**config.mk**
```make
export PLATFORM = asap7
export DESIGN_NAME = priority_dispatcher_flat
export DESIGN_NICKNAME = d
export VERILOG_FILES = /design/src/rtl/priority_dispatch_pkg.sv /design/src/rtl/priority_dispatcher_if.sv /design/src/rtl/priority_first_one.sv /design/src/rtl/priority_dispatcher.sv /design/src/flat_wrapper.sv
export SDC_FILE = /design/constraint.sdc
export NUM_CORES = 1
export LEC_CHECK = 0
export BUFFER_PORTS_ARGS = -buffer_cell BUFx2_ASAP7_75t_R
export CAP_MARGIN = 20
export CORE_ASPECT_RATIO = 1.1
export CORE_MARGIN = 1.2
export CORE_UTILIZATION = 38
export CORNER = BC
export DETAILED_ROUTE_END_ITERATION = 6
export GPL_ROUTABILITY_DRIVEN = 0
export SETUP_SLACK_MARGIN = 5.0
export SKIP_LAST_GASP = 1
export SLEW_MARGIN = 20
export SYNTH_ARGS = -nofsm -noshare
export SYNTH_HDL_FRONTEND = slang
export SYNTH_SLANG_ARGS = --single-unit
```
**constraint.sdc**
```tcl
# times in ps, capacitances in fF
create_clock -name clk -period 300 [get_ports clk]
set_input_delay 30 -clock clk [delete_from_list [all_inputs] [get_ports clk]]
set_output_delay 30 -clock clk [all_outputs]
set_load 1 [all_outputs]
```
**src/rtl/priority_dispatch_pkg.sv**
```systemverilog
// Shared types and helpers for the priority dispatcher: slot record and index-width function.

package priority_dispatch_pkg;

    localparam int unsigned SlotDataWidth = 32;

    typedef struct packed {
        logic                     valid;
        logic [SlotDataWidth-1:0] data;
    } slot_t;

    // Index width for n entries; never narrower than one bit so a 1-entry index stays legal.
    function automatic int unsigned idx_width(input int unsigned n);
        return (n <= 2) ? 1 : $clog2(n);
    endfunction

endpackage

```
**src/rtl/priority_dispatcher_if.sv**
```systemverilog
// Bundle of the producer stream, per-channel consumer handshakes and dispatch status.

interface priority_dispatcher_if #(
    parameter int unsigned OUTPUTS = 19,
    parameter int unsigned WIDTH   = 32
) ();
    import priority_dispatch_pkg::*;

    localparam int unsigned IDXW = idx_width(OUTPUTS);

    logic [OUTPUTS-1:0]            en_mask;
    logic                          i_valid;
    logic                          i_ready;
    logic [WIDTH-1:0]              i_data;
    logic [OUTPUTS-1:0]            o_valid;
    logic [OUTPUTS-1:0]            o_ready;
    logic [OUTPUTS-1:0][WIDTH-1:0] o_data;
    logic                          o_dispatch;
    logic [IDXW-1:0]               o_dest_idx;

    // Environment side: producer, consumers and enable control.
    modport master (
        output en_mask, i_valid, i_data, o_ready,
        input  i_ready, o_valid, o_data, o_dispatch, o_dest_idx
    );

    // Dispatcher side.
    modport slave (
        input  en_mask, i_valid, i_data, o_ready,
        output i_ready, o_valid, o_data, o_dispatch, o_dest_idx
    );

endinterface

```
**src/rtl/priority_first_one.sv**
```systemverilog
// Lowest-index-wins finder: binary tree over the request vector, zero-padded to a power of two.

module priority_first_one
    import priority_dispatch_pkg::*;
#(
    parameter  int unsigned N  = 2,
    localparam int unsigned IW = idx_width(N)
) (
    input  logic [N-1:0]  req,
    output logic          any,
    output logic [IW-1:0] idx
);

    localparam int unsigned P = 1 << IW;

    // Heap-ordered tree: node k has children 2k+1 / 2k+2, leaves start at P-1.
    always_comb begin
        logic [P-1:0]    req_pad;
        logic [2*P-2:0]  node_any;
        logic [IW-1:0]   node_idx [2*P-1];

        req_pad          = '0;
        req_pad[N-1:0]   = req;
        node_any         = '0;
        for (int k = 0; k < 2 * P - 1; k++) begin
            node_idx[k] = '0;
        end

        for (int i = 0; i < P; i++) begin
            node_any[P-1+i] = req_pad[i];
            node_idx[P-1+i] = IW'(i);
        end

        for (int k = P - 2; k >= 0; k--) begin
            node_any[k] = node_any[2*k+1] | node_any[2*k+2];
            node_idx[k] = node_any[2*k+1] ? node_idx[2*k+1] : node_idx[2*k+2];
        end

        any = node_any[0];
        idx = node_idx[0];
    end

endmodule

```
**src/rtl/priority_dispatcher.sv**
```systemverilog
// Fans one valid/ready stream out to OUTPUTS single-entry channel slots, lowest free index first.

module priority_dispatcher
    import priority_dispatch_pkg::*;
#(
    parameter int unsigned OUTPUTS = 19,
    parameter int unsigned WIDTH   = SlotDataWidth
) (
    input  logic                 clk,
    input  logic                 rst_n,
    priority_dispatcher_if.slave bus
);

    localparam int unsigned IDXW = idx_width(OUTPUTS);

    slot_t [OUTPUTS-1:0] slot_q;
    slot_t [OUTPUTS-1:0] slot_d;
    logic                dispatch_q;
    logic [IDXW-1:0]     dest_idx_q;

    logic [OUTPUTS-1:0]  valid_vec;
    logic [OUTPUTS-1:0]  free;
    logic                any_free;
    logic [IDXW-1:0]     dest;
    logic                accept;

    always_comb begin
        valid_vec = '0;
        for (int i = 0; i < OUTPUTS; i++) begin
            valid_vec[i] = slot_q[i].valid;
        end
    end

    // A slot draining this cycle is already free for the incoming word.
    assign free = (~valid_vec | bus.o_ready) & bus.en_mask;

    priority_first_one #(
        .N (OUTPUTS)
    ) u_first_one (
        .req (free),
        .any (any_free),
        .idx (dest)
    );

    assign bus.i_ready = any_free & rst_n;
    assign accept      = bus.i_valid & bus.i_ready;

    always_comb begin
        slot_d = slot_q;
        for (int i = 0; i < OUTPUTS; i++) begin
            if (slot_q[i].valid && bus.o_ready[i]) begin
                slot_d[i].valid = 1'b0;
            end
            // Refill after drain so a same-cycle write wins.
            if (accept && (dest == IDXW'(i))) begin
                slot_d[i].valid = 1'b1;
                slot_d[i].data  = SlotDataWidth'(bus.i_data);
            end
        end
    end

    always_ff @(posedge clk) begin
        if (!rst_n) begin
            slot_q     <= '0;
            dispatch_q <= 1'b0;
            dest_idx_q <= '0;
        end else begin
            slot_q     <= slot_d;
            dispatch_q <= accept;
            if (accept) begin
                dest_idx_q <= dest;
            end
        end
    end

    always_comb begin
        bus.o_data = '0;
        for (int i = 0; i < OUTPUTS; i++) begin
            bus.o_data[i] = slot_q[i].data[WIDTH-1:0];
        end
    end

    assign bus.o_valid    = valid_vec;
    assign bus.o_dispatch = dispatch_q;
    assign bus.o_dest_idx = dest_idx_q;

endmodule

```
**src/flat_wrapper.sv**
```systemverilog
// flat-port wrapper written by rule: the top's interface ports become plain ports
module priority_dispatcher_flat import priority_dispatch_pkg::*;
#(
    parameter int unsigned OUTPUTS = 19,
    parameter int unsigned WIDTH   = SlotDataWidth
)
  (clk, rst_n, bus_en_mask, bus_i_valid, bus_i_data, bus_o_ready, bus_i_ready, bus_o_valid, bus_o_data, bus_o_dispatch, bus_o_dest_idx);
  priority_dispatcher_if #(.OUTPUTS(OUTPUTS), .WIDTH(WIDTH)) bus_i ();
  input  logic clk;
  input  logic rst_n;
  input wire logic [$bits(bus_i.en_mask)-1:0] bus_en_mask;
  input wire logic [$bits(bus_i.i_valid)-1:0] bus_i_valid;
  input wire logic [$bits(bus_i.i_data)-1:0] bus_i_data;
  input wire logic [$bits(bus_i.o_ready)-1:0] bus_o_ready;
  output wire logic [$bits(bus_i.i_ready)-1:0] bus_i_ready;
  output wire logic [$bits(bus_i.o_valid)-1:0] bus_o_valid;
  output wire logic [$bits(bus_i.o_data)-1:0] bus_o_data;
  output wire logic [$bits(bus_i.o_dispatch)-1:0] bus_o_dispatch;
  output wire logic [$bits(bus_i.o_dest_idx)-1:0] bus_o_dest_idx;
  assign bus_i.en_mask = bus_en_mask;
  assign bus_i.i_valid = bus_i_valid;
  assign bus_i.i_data = bus_i_data;
  assign bus_i.o_ready = bus_o_ready;
  assign bus_i_ready = bus_i.i_ready;
  assign bus_o_valid = bus_i.o_valid;
  assign bus_o_data = bus_i.o_data;
  assign bus_o_dispatch = bus_i.o_dispatch;
  assign bus_o_dest_idx = bus_i.o_dest_idx;
  priority_dispatcher #(.OUTPUTS(OUTPUTS), .WIDTH(WIDTH)) u_core (.clk(clk), .rst_n(rst_n), .bus(bus_i));
endmodule
```
== Word-level counts from Yosys, hierarchy flattened ==
Cells that the tools add are included.

* Flip-flop bits (word level): 633
* Output and inout port bits: 634

* Reductions and logical operators: 58
* Multiplexer cells: 58
* Bitwise gates (word level): 23
* Equality and inequality tests: 18

{| class="wikitable"
|+ Operators with widths
! cell !! count
|-
| $mux 33 || 19
|-
| $eq 5x4->1 const B || 8
|-
| $logic_and 1x1->1 || 38
|-
| $reduce_bool 2->1 || 19
|-
| $mux 1 || 29
|-
| $eq 5x3->1 const B || 4
|-
| $and 19x19->19 || 1
|-
| $not 19->19 || 1
|-
| $or 19x19->19 || 1
|-
| $or 1x1->1 || 18
|-
| $eq 5x5->1 const B || 3
|-
| $eq 5x2->1 const B || 2
|-
| $mux 2 || 5
|-
| $mux 4 || 2
|-
| $mux 3 || 2
|-
| $eq 5x1->1 const B || 1
|-
| $logic_not 5->1 || 1
|-
| $mux 5 || 1
|-
| $and 1x1->1 || 2
|}

== Depth between registers and ports, before layout ==
Gate-level depths: netlist of run 1.

* Depth in word-level cells: 12
* Mapped depth: 11

== By module ==
From an unflattened synthesis of run 1, not the netlist that was laid out.

* Cell total of the unflattened synthesis: 2,923
* Area total of the unflattened synthesis: 373.102 µm²

{| class="wikitable"
|+ By module, submodules not included
! module !! seq. area each (µm²) !! area an instance (µm²) !! cells an instance !! instances
|-
| priority_dispatcher || 184.583 || 369.341 || 2,882 || 1
|-
| priority_first_one || 0.000 || 3.762 || 41 || 1
|}

== Least setup slack after synthesis of run 1 ==
OpenSTA, ideal clock, no wires.

* Kind: register to register
* Start point: register u_core.slot_q, in the netlist u_core.bus.o_valid[2]
* End point: register u_core.slot_q, in the netlist u_core.bus.o_data[132]
* Data required time: 284.8 ps
* Arrival: 266.8 ps
* Setup slack: 18.0 ps
* Path buffers: 4
* Stages on the path, launching flop included: 12
* Clock period less this slack: 282.0 ps
* Cell sequence: DFFHQNx1 > OAI21x1 > AND4x1 > BUFx3 > AND4x1 > NAND2x1 > BUFx2 > AO211x2 > BUFx3 > BUFx4f > NAND2x1 > OA211x2

* Longest elaborated chain between the ends: 11

{| class="wikitable"
|+ Ends and longest elaborated chain
! what !! line !! text
|-
| from (decl) || priority_dispatcher.sv:16 || <nowiki>slot_t [OUTPUTS-1:0] slot_q;</nowiki>
|-
| from (signal assigned) || priority_dispatcher.sv:68 || <nowiki>slot_q <= slot_d;</nowiki>
|-
| $not 19->19 (*) || priority_dispatcher.sv:35 || <nowiki>assign free = (~valid_vec | bus.o_ready) & bus.en_mask;</nowiki>
|-
| $or 19x19->19 (*) || priority_dispatcher.sv:35 ||
|-
| $and 19x19->19 (*) || priority_dispatcher.sv:35 ||
|-
| $or 1x1->1 (5 in series) || priority_first_one.sv:35 || <nowiki>node_any[k] = node_any[2*k+1] | node_any[2*k+2];</nowiki>
|-
| $and 1x1->1 || priority_dispatcher.sv:45 || <nowiki>assign bus.i_ready = any_free & rst_n;</nowiki>
|-
| $and 1x1->1 || priority_dispatcher.sv:46 || <nowiki>assign accept = bus.i_valid & bus.i_ready;</nowiki>
|-
| $logic_and 1x1->1 (*) || priority_dispatcher.sv:55 || <nowiki>if (accept && (dest == IDXW'(i))) begin</nowiki>
|}

Mark *: on every way between the ends. The rest lies on a longest branch, timed or not.
A chain may end at the register's enable or synchronous reset.

== Worst setup path in the final report of run 1 ==
* Start point: register u_core.slot_q, in the netlist u_core.bus.o_valid[1]
* End point: register u_core.slot_q, in the netlist u_core.bus.o_data[105]

* Longest elaborated chain between the ends: 11

{| class="wikitable"
|+ Ends and longest elaborated chain
! what !! line
|-
| $not 19->19 (*) || priority_dispatcher.sv:35
|-
| $or 19x19->19 (*) || priority_dispatcher.sv:35
|-
| $and 19x19->19 (*) || priority_dispatcher.sv:35
|-
| $or 1x1->1 (*) || priority_first_one.sv:35
|-
| $or 1x1->1 (4 in series) || priority_first_one.sv:35
|-
| $and 1x1->1 || priority_dispatcher.sv:45
|-
| $and 1x1->1 || priority_dispatcher.sv:46
|-
| $logic_and 1x1->1 (*) || priority_dispatcher.sv:55
|}

Marks and branches as above.

==> results of run 1 <==
-- cells in the final DEF (no fill, tap or decap), drive strengths merged --
master	netlist	routed
BUF	281	963
INV	637	643
DFFHQN	633	633
OA211	611	611
NAND2	487	487
AO21	95	95
OR3	43	43
OA21	36	36
OAI21	20	20
NOR2	18	18
OR4	12	12
AO211	11	11
OR2	8	8
AND2	7	7
AOI21	6	6
AND3	5	6
AND4	6	6
CKINVDC	0	3
AO32	2	2
AO221	2	2
AOI211	2	2
AO31	1	2
OR5	2	2
AND5	2	2
NOR3	1	1
OA31	1	1
-- kinds of logic after synthesis --
kind of cell           count (synthesis)  share of synthesized area [%]
buffers and inverters                918                           13.3
AO/OA/AOI/OAI                        787                           23.9
flip-flops                           633                           48.9
AND/OR/NAND/NOR                      591                           13.9
-- worst max-delay path by stage --
stage	startpoint	endpoint	slack, ps	cells past startpoint
2_1_floorplan	u_core.bus.o_valid[2]	u_core.bus.o_data[132]	18	11
3_3_place_gp	bus_o_ready[5]	u_core.bus.o_data[179]	2	10
3_5_place_dp	bus_o_ready[5]	u_core.bus.o_data[179]	-0.04	10
4_1_cts	u_core.bus.o_valid[4]	u_core.bus.o_data[425]	6	8
5_1_grt	u_core.bus.o_valid[1]	u_core.bus.o_data[107]	-2	9
6_report	u_core.bus.o_valid[1]	u_core.bus.o_data[105]	5	9
-- stage by stage --
stage,cell area (um^2),total power (W)
4_1_cts,449,0.00610
3_5_place_dp,429,0.00372
3_3_place_gp,429,0.00372
5_1_grt,454,0.00620
6_report,454,0.00609
2_1_floorplan,377,0.00361
-- cells in the mapped netlist (all sizes together) --
library cell | n | area, um^2
OR5 | 2 | 0.233
AND3 | 5 | 0.554
BUF | 281 | 22.3
OA211 | 611 | 71.3
AO32 | 2 | 0.233
OA21 | 36 | 3.67
NOR3 | 1 | 0.160
AOI211 | 2 | 0.350
DFFHQN | 633 | 185
AND2 | 7 | 0.612
NAND2 | 487 | 42.6
OR3 | 43 | 3.76
OR4 | 12 | 1.24
AND4 | 6 | 0.612
NOR2 | 18 | 1.63
AO21 | 95 | 8.31
OAI21 | 20 | 2.33
AO221 | 2 | 0.292
AO31 | 1 | 0.233
AOI21 | 6 | 0.700
OR2 | 8 | 0.700
INV | 637 | 27.9
OA31 | 1 | 0.219
AND5 | 2 | 0.233
AO211 | 11 | 2.57
-- area by class of cell --
type	count	share of cell area, %
Multi-Input combinational cell	1380	31.5
Clock inverter	9	0.350
Inverter	637	6.14
Clock buffer	50	2.94
Timing Repair Buffer	913	16.5
Tap cell	303	1.94
Sequential cell	633	40.6
-- registers in the layout, indices dropped and copies added (netlist names) --
name                   cells
u_core.bus.o_dispatch      1
u_core.bus.o_data        608
u_core.bus.o_valid        19
u_core.bus.o_dest_idx      5
-- layer usage --
layer,part of all wire (%),up-vias
M1,-,10800
M2,39,16200
M3,44,2176
M4,14,356
M5,3.0,2
M6,0,0
M7,0,-
-- power groups by stage --
| stage | sequential, W | clock [W] | combinational [W] |
|---|---|---|---|
| after global routing | 0.00324 | 0.00254 | 0.000418 |
| after detailed placement | 0.00335 | 0 | 0.000370 |
| after CTS | 0.00325 | 0.00246 | 0.000387 |
| after floorplan | 0.00335 | 0 | 0.000262 |
| final | 0.00324 | 0.00245 | 0.000400 |
| after global placement | 0.00335 | 0 | 0.000370 |
-- repair_timing --
action                                  CTS  global route
hold buffers                             65             5
endpoints found under the hold margin    49            10
setup buffers                             0            12
resized for setup                         0            33
endpoints found under the setup margin    0           289
==> reports/metrics.csv, run 1 <==
metric;value;unit
status;complete, no violations;
crit-path max FO;22;
Post-Place Cells;3772;
CTS root buffer;BUFx8;
Crit path buffers/inverters;2;
R2R Path Start;u_core.bus.o_valid[1];
largest net degree at the start of global routing;150;
CTS buffer count;34;
share of post-route cells with drive strength above 1;46.0;%
Worst path slowest cell;DFFHQNx1;
Syn Inst Count;2929;
I/O Pins;707;
drt drc;0;
hold path startpoint;bus_i_data[14];
measured slew at the worst slew-check pin;209;ps
number of port buffers;706;
DRT Pass-1 Iters;4;
Skew-Pair Late Insertion Delay;72;ps
Yosys reg bits;633;
CTS Buffer Depth;3;
Util after Layout;46.4;%
fin cells;3925;
full die area;0.00115;mm^2
HPWL after detailed placement;8380;um
Setup CP Type;flop to flop;
Die W;32.4;um
critical path launch point type;flop;
fin. max-slew vios;0;
Clock Power Share;40.2;%
NumNets Final;3672;
Netlist cell types;33;
dpl ws;-0.0360;ps
Fmax;3390;MHz
final hold vios;0;
final setup vio count;0;
min Tclk post-route;295;ps
CP required;361;ps
P per Cell Area;13400;mW/mm^2
Final Cycle Share;98.5;%
crit-path max cell delay;46;ps
Reg power frac;53.2;%
R2R Path End;u_core.bus.o_data[105];
row cnt;121;
smallest hold slack;1.81;ps
cell family with most CP delay;simple AND/OR/NAND/NOR gates;
DRT M2 WL;4760;um
vias in the first global route;25100;
Routed Antenna Nets;0;
CTS tree;done;
core area;979;um^2
M4 wire length;1680;um
M4 Use GR;5.69;%
skew final;7.18;ps
M3 wire length;5250;um
reg-to-reg slack, setup;5;ps
initial DRC count;866;
syn nets;3002;
switching pwr;0.00144;W
combined area of the multi-input logic cells;143;um^2
H-tree depth;2;
Worst slew margin;34.8;%
GR Util M2;28.7;%
Mapped Avg Cell Area;0.129;um^2
Via-to-Cell Ratio;7.52;
Int Pwr;0.00465;W
Top Usage Layer GRT;M2;
Critical Path AT;356;ps
global-route wire length before repair;16500;um
GR Layer Usage M3;21.3;%
Pleak;317;nW
maxcap violations;0;
total gr overflow;0;
Routed WL;12100;um
Area Overhead vs Synth;20.4;%
combinational share of power;6.6;%
RSZ-0062 raised after global routing;true;
Peak VDD IR;5.97;mV
Die Y;35.5;um
post-synthesis sequential area ratio;48.9;%
GRT Total Usage;11.7;%
register area;185;um^2
clock-pin slew on the worst setup and hold paths;21;ps
Worst Hold End;u_core.bus.o_data[590];
CP endpoint kind;flop;
Yosys warnings;1;
cell chain of the critical path;OA21x2, OR4x1, BUFx3, OR5x1, AO211x2, OR4x2, BUFx12f, NAND2x1, OA211x2;
number of inserted diodes;0;
Sum Neg Setup Slack;0;ps
post-DR wirelength/cell;3.07;um
Starting Density;38.5;%
Sink Count;633;
Layout fillers;5084;
worst hold-check path type;input port to flop;
path depth of the worst reg2reg path;9;
total number of vias;29500;
sw frac;23.7;%
Hold Path Depth;2;
post-route worst setup slack;4.61;ps
post-synth design cell area;377;um^2
No activity file was read; power rests on OpenSTA's default activity.
==> run 2: changes to the inputs <==
--- a/config.mk
+++ b/config.mk
@@ -13,2 +13,3 @@
 export CORNER = BC
+export CTS_BUF_LIST = BUFx8_ASAP7_75t_R
 export DETAILED_ROUTE_END_ITERATION = 6
==> constraint.sdc (replaced) <==
# times in ps, capacitances in fF
create_clock -name clk -period 300 [get_ports clk]
set_input_delay 60 -clock clk [delete_from_list [all_inputs] [get_ports clk]]
set_output_delay 60 -clock clk [all_outputs]
set_load 1 [all_outputs]
==> run 2 against run 1 <==
The flow now finishes with violations (negative setup slack). Fmax is 2.5% lower. First-iteration DRC count is 2.5% lower. Clock power is 5% higher. Global-route usage is 0.19 points higher. Clock-buffer cell count is 40 higher. Final cell count is 3.0% higher. Non-clock buffer count is 49 higher. Sequential share of layout area is 1.0 points lower. Critical endpoint is now u_core.bus.o_data[588].
==> reports/metrics.csv, run 2 (same netlist as run 1, synthesis figures left out) <==
metric;value;unit
total number of vias;30300;
Die Y;35.5;um
Worst slew margin;22.6;%
dpl ws;-20.5;ps
total gr overflow;0;
Critical Path AT;363;ps
GRT Total Usage;11.9;%
P per Cell Area;13400;mW/mm^2
Fmax;3300;MHz
Sink Count;633;
row cnt;121;
final setup vio count;55;
Setup CP Type;flop to flop;
Routed WL;12500;um
CTS root buffer;BUFx8;
global-route wire length before repair;16700;um
core area;979;um^2
H-tree depth;3;
maxcap violations;0;
Area Overhead vs Synth;23.5;%
Post-Place Cells;3814;
number of port buffers;706;
Final Cycle Share;101;%
full die area;0.00115;mm^2
Peak VDD IR;5.69;mV
smallest hold slack;11.2;ps
commonest non-fill, non-tap cells in the layout;718 x BUFx2, 664 x INVx1, 633 x DFFHQNx1;
max reg flops;608;
CTS buffer count;74;
drt drc;0;
I/O Pins;707;
fin cells;4043;
register area;185;um^2
clock-pin slew on the worst setup and hold paths;12;ps
largest net degree at the start of global routing;144;
share of post-route cells with drive strength above 1;47.3;%
critical path launch point type;flop;
skew final;5.90;ps
Starting Density;38.5;%
Pleak;336;nW
final hold vios;0;
status;finished, violations left;
fin. max-slew vios;0;
worst hold-check path type;input port to flop;
Layout fillers;5072;
DRT M2 WL;4780;um
M3 wire length;5370;um
GR Layer Usage M3;21.1;%
Top Usage Layer GRT;M2;
NumNets Final;3761;
CP endpoint kind;flop;
vias in the first global route;25400;
Routed Antenna Nets;0;
crit-path max FO;12;
number of inserted diodes;0;
combined area of the multi-input logic cells;144;um^2
CP required;360;ps
CTS tree;done;
Skew-Pair Late Insertion Delay;71;ps
Via-to-Cell Ratio;7.50;
GR Util M2;28.9;%
CTS Buffer Depth;3;
measured slew at the worst slew-check pin;248;ps
initial DRC count;844;
post-route worst setup slack;-3.11;ps
HPWL after detailed placement;8350;um
DRT Pass-1 Iters;4;
min Tclk post-route;303;ps
RSZ-0062 raised after global routing;true;
M4 wire length;1880;um
M4 Use GR;6.21;%
failing checks;negative setup slack;
Die W;32.4;um
commonest non-fill, non-tap cell in the layout;BUFx2;
post-DR wirelength/cell;3.09;um
==> run 2: cell count changes in the layout (fill, tap and decap cells not counted), sizes merged <==
cell	change
BUF	+89
CKINVDC	-3
INV	+32
==> run 2: timing repair <==
action | in CTS | in global routing
pin swaps | 6 | 36
setup buffers | 16 | 40
cloned | 3 | 41
resized for setup | 9 | 104
hold buffers | 0 | 0
setup endpoints to repair | 1 | 603
==> run 2: area by class of cell <==
cell class | count | area share [%]
Sequential cell | 633 | 39.6
Inverter | 637 | 5.98
Clock buffer | 90 | 3.38
Tap cell | 303 | 1.90
Timing Repair Buffer | 962 | 17.8
Clock inverter | 38 | 0.422
Multi-Input combinational cell | 1380 | 30.9
==> run 2: per-stage QoR <==
| stage | total power [W] | TNS, ps | util [%] | instance area (um^2) |
|---|---|---|---|---|
| 5_1_grt | 0.00637 | -872 | 47.6 | 466 |
| 2_1_floorplan | 0.00361 | 0 | - | 377 |
| 6_report | 0.00624 | -79.5 | 47.6 | 466 |
| 3_5_place_dp | 0.00373 | -7887 | 44.3 | 433 |
| 4_1_cts | 0.00622 | -7.35 | 46.3 | 453 |
| 3_3_place_gp | 0.00373 | -7535 | 44.3 | 433 |
==> run 2: worst max-delay path, cell delays in order (launching register included) <==
cell and delay (ps):
DFFHQNx1 39, BUFx3 18, OA21x2 18, OR4x2 39, OR4x1 35, AO31x2 25
BUFx3 16, AO211x2 20, BUFx6f 17, BUFx12f 21, NAND2x1 8, OA211x2 20
==> run 2: path summary, 6_finish.rpt <==
kind,start,end,slack (ps),depth (start not counted)
max,u_core.bus.o_valid[5],u_core.bus.o_data[588],-3,11
min,bus_o_ready[18],u_core.bus.o_valid[18],11,3
max reg2reg,u_core.bus.o_valid[5],u_core.bus.o_data[588],-3,11
min reg2reg,u_core.bus.o_dest_idx[3],u_core.bus.o_dest_idx[3],49,2
==> run 2: routing by layer <==
layer / share of wire [%] / vias to the layer above
M1: - / 11000
M4: 15 / 456
M5: 3.7 / 6
M6: 0 / 0
M2: 38 / 16600
M3: 43 / 2352
M7: 0 / -
==> run 2: power by group <==
| part | leakage, nW | total, W | switching (W) | internal, W |
|---|---|---|---|---|
| Clock | 14.7 | 0.00258 | 0.00119 | 0.00138 |
| Sequential | 104 | 0.00325 | 0.0000185 | 0.00323 |
| Combinational | 217 | 0.000412 | 0.000248 | 0.000164 |
==> run 3: changes to the inputs <==
==> constraint.sdc (replaced) <==
# times in ps, capacitances in fF
create_clock -name clk -period 300 [get_ports clk]
set_input_delay 90 -clock clk [delete_from_list [all_inputs] [get_ports clk]]
set_output_delay 90 -clock clk [all_outputs]
set_load 1 [all_outputs]
==> run 3 against run 2 <==
The flow still finishes with violations (negative setup slack). Power is 2.6% higher. Final cell count up 2.2%. Via count grew 1.9%. Fmax decreased by 3.9%. Sequential share of layout area fell by 2.8 points. Critical endpoint is now u_core.bus.o_data[112].
==> reports/metrics.csv, run 3 (same netlist as run 1, synthesis figures left out) <==
metric;value;unit
Util after Layout;51.2;%
Pleak;381;nW
M4 wire length;1880;um
Area Overhead vs Synth;32.9;%
largest net degree at the start of global routing;132;
clock-pin slew on the worst setup and hold paths;12;ps
post-route worst setup slack;-15.5;ps
Starting Density;38.5;%
status;finished, violations left;
CP required;360;ps
Final Cycle Share;105;%
CTS Buffer Depth;3;
crit-path max FO;7;
switching pwr;0.00149;W
Post-CTS Hold Buffers;0;
critical path launch point type;flop;
I/O Pins;707;
measured slew at the worst slew-check pin;245;ps
Critical Path AT;376;ps
drt drc;0;
final setup vio count;462;
core area;979;um^2
combinational share of power;7.4;%
maxcap violations;0;
P per Cell Area;12800;mW/mm^2
total number of vias;30900;
NumNets Final;3848;
Die Y;35.5;um
full die area;0.00115;mm^2
Via-to-Cell Ratio;7.48;
CTS root buffer;BUFx8;
commonest non-fill, non-tap cell in the layout;BUFx2;
H-tree depth;3;
min Tclk post-route;315;ps
Clock Power Share;41.7;%
sw frac;23.3;%
global-route wire length before repair;16900;um
M3 wire length;5760;um
fin. max-slew vios;0;
commonest non-fill, non-tap cells in the layout;717 x BUFx2, 659 x INVx1, 633 x DFFHQNx1;
Die W;32.4;um
worst hold-check path type;input port to flop;
CTS buffer count;75;
number of inserted diodes;0;
DRT M2 WL;4840;um
Worst slew margin;23.5;%
Skew-Pair Late Insertion Delay;71;ps
dpl ws;-52.9;ps
CTS tree;done;
Routed WL;12900;um
vias in the first global route;26200;
GRT Total Usage;12.0;%
Peak VDD IR;5.12;mV
DRT Pass-1 Iters;4;
failing checks;negative setup slack;
number of port buffers;706;
skew final;5.72;ps
final hold vios;0;
Setup CP Type;flop to flop;
row cnt;121;
Sink Count;633;
Routed Antenna Nets;0;
Fmax;3170;MHz
HPWL after detailed placement;8580;um
Int Pwr;0.00491;W
share of post-route cells with drive strength above 1;56.9;%
RSZ-0062 raised after global routing;true;
CP endpoint kind;flop;
total gr overflow;0;
initial DRC count;612;
post-DR wirelength/cell;3.13;um
max reg flops;608;
Reg power frac;50.9;%
smallest hold slack;42.2;ps
-- run 3: final timing paths --
kind	from	depth (start not counted)	slack, ps	end
min	bus_o_ready[6]	3	42	u_core.bus.o_valid[6]
max reg2reg	u_core.bus.o_valid[11]	11	-15	u_core.bus.o_data[112]
max	u_core.bus.o_valid[11]	11	-15	u_core.bus.o_data[112]
min reg2reg	u_core.bus.o_dest_idx[3]	2	50	u_core.bus.o_dest_idx[3]
-- run 3: worst max-delay path, stage by stage (launching register included) --
cell and delay [ps]:
DFFHQNx1 44, BUFx3 20, OA21x2 17, OR4x1 30
BUFx3 18, OR4x1 34, AO31x2 20, OR4x2 47
BUFx6f 22, BUFx12f 15, NAND2x2 8, OA211x2 20
-- run 3: what timing repair did --
action                     in CTS  in global routing
hold endpoints to repair        0                  0
pin swaps                      20                 44
setup endpoints to repair       1                519
resized for setup               3                263
cloned                          0                 71
setup buffers                  26                 64
-- run 3: per-stage QoR --
stage	setup TNS, ps	instances	instance area (um^2)	power (W)
6_report	-2697	4131	501	0.00640
5_1_grt	-5312	4131	501	0.00654
4_1_cts	-26.3	3997	474	0.00634
3_5_place_dp	-27052	3843	453	0.00375
3_3_place_gp	-26939	3843	453	0.00375
2_1_floorplan	-5568	2929	403	0.00365
-- run 3: final cells by class --
class	count	area [um^2]
clock inverters	34	1.84
repair buffers	1045	98.2
fillers	5126	478
clock buffers	96	16.8
inverters	637	27.9
flip-flops and latches	633	185
multi-input cells	1383	163
well taps	303	8.84
-- run 3: power groups by stage --
stage	logic (W)	clock network [W]	registers, W
after CTS	0.000401	0.00268	0.00326
after detailed placement	0.000397	0	0.00336
after global placement	0.000396	0	0.00336
after global routing	0.000492	0.00279	0.00326
final	0.000475	0.00267	0.00326
after floorplan	0.000297	0	0.00335
-- run 3: routing by layer --
layer | track usage, % | up-vias | share of wire, %
M7 | 0 | - | 0
M6 | 0 | 0 | 0
M5 | 3.02 | 4 | 3.6
M4 | 5.85 | 451 | 15
M3 | 21.9 | 2384 | 44
M2 | 28.7 | 16900 | 37
M1 | - | 11100 | -
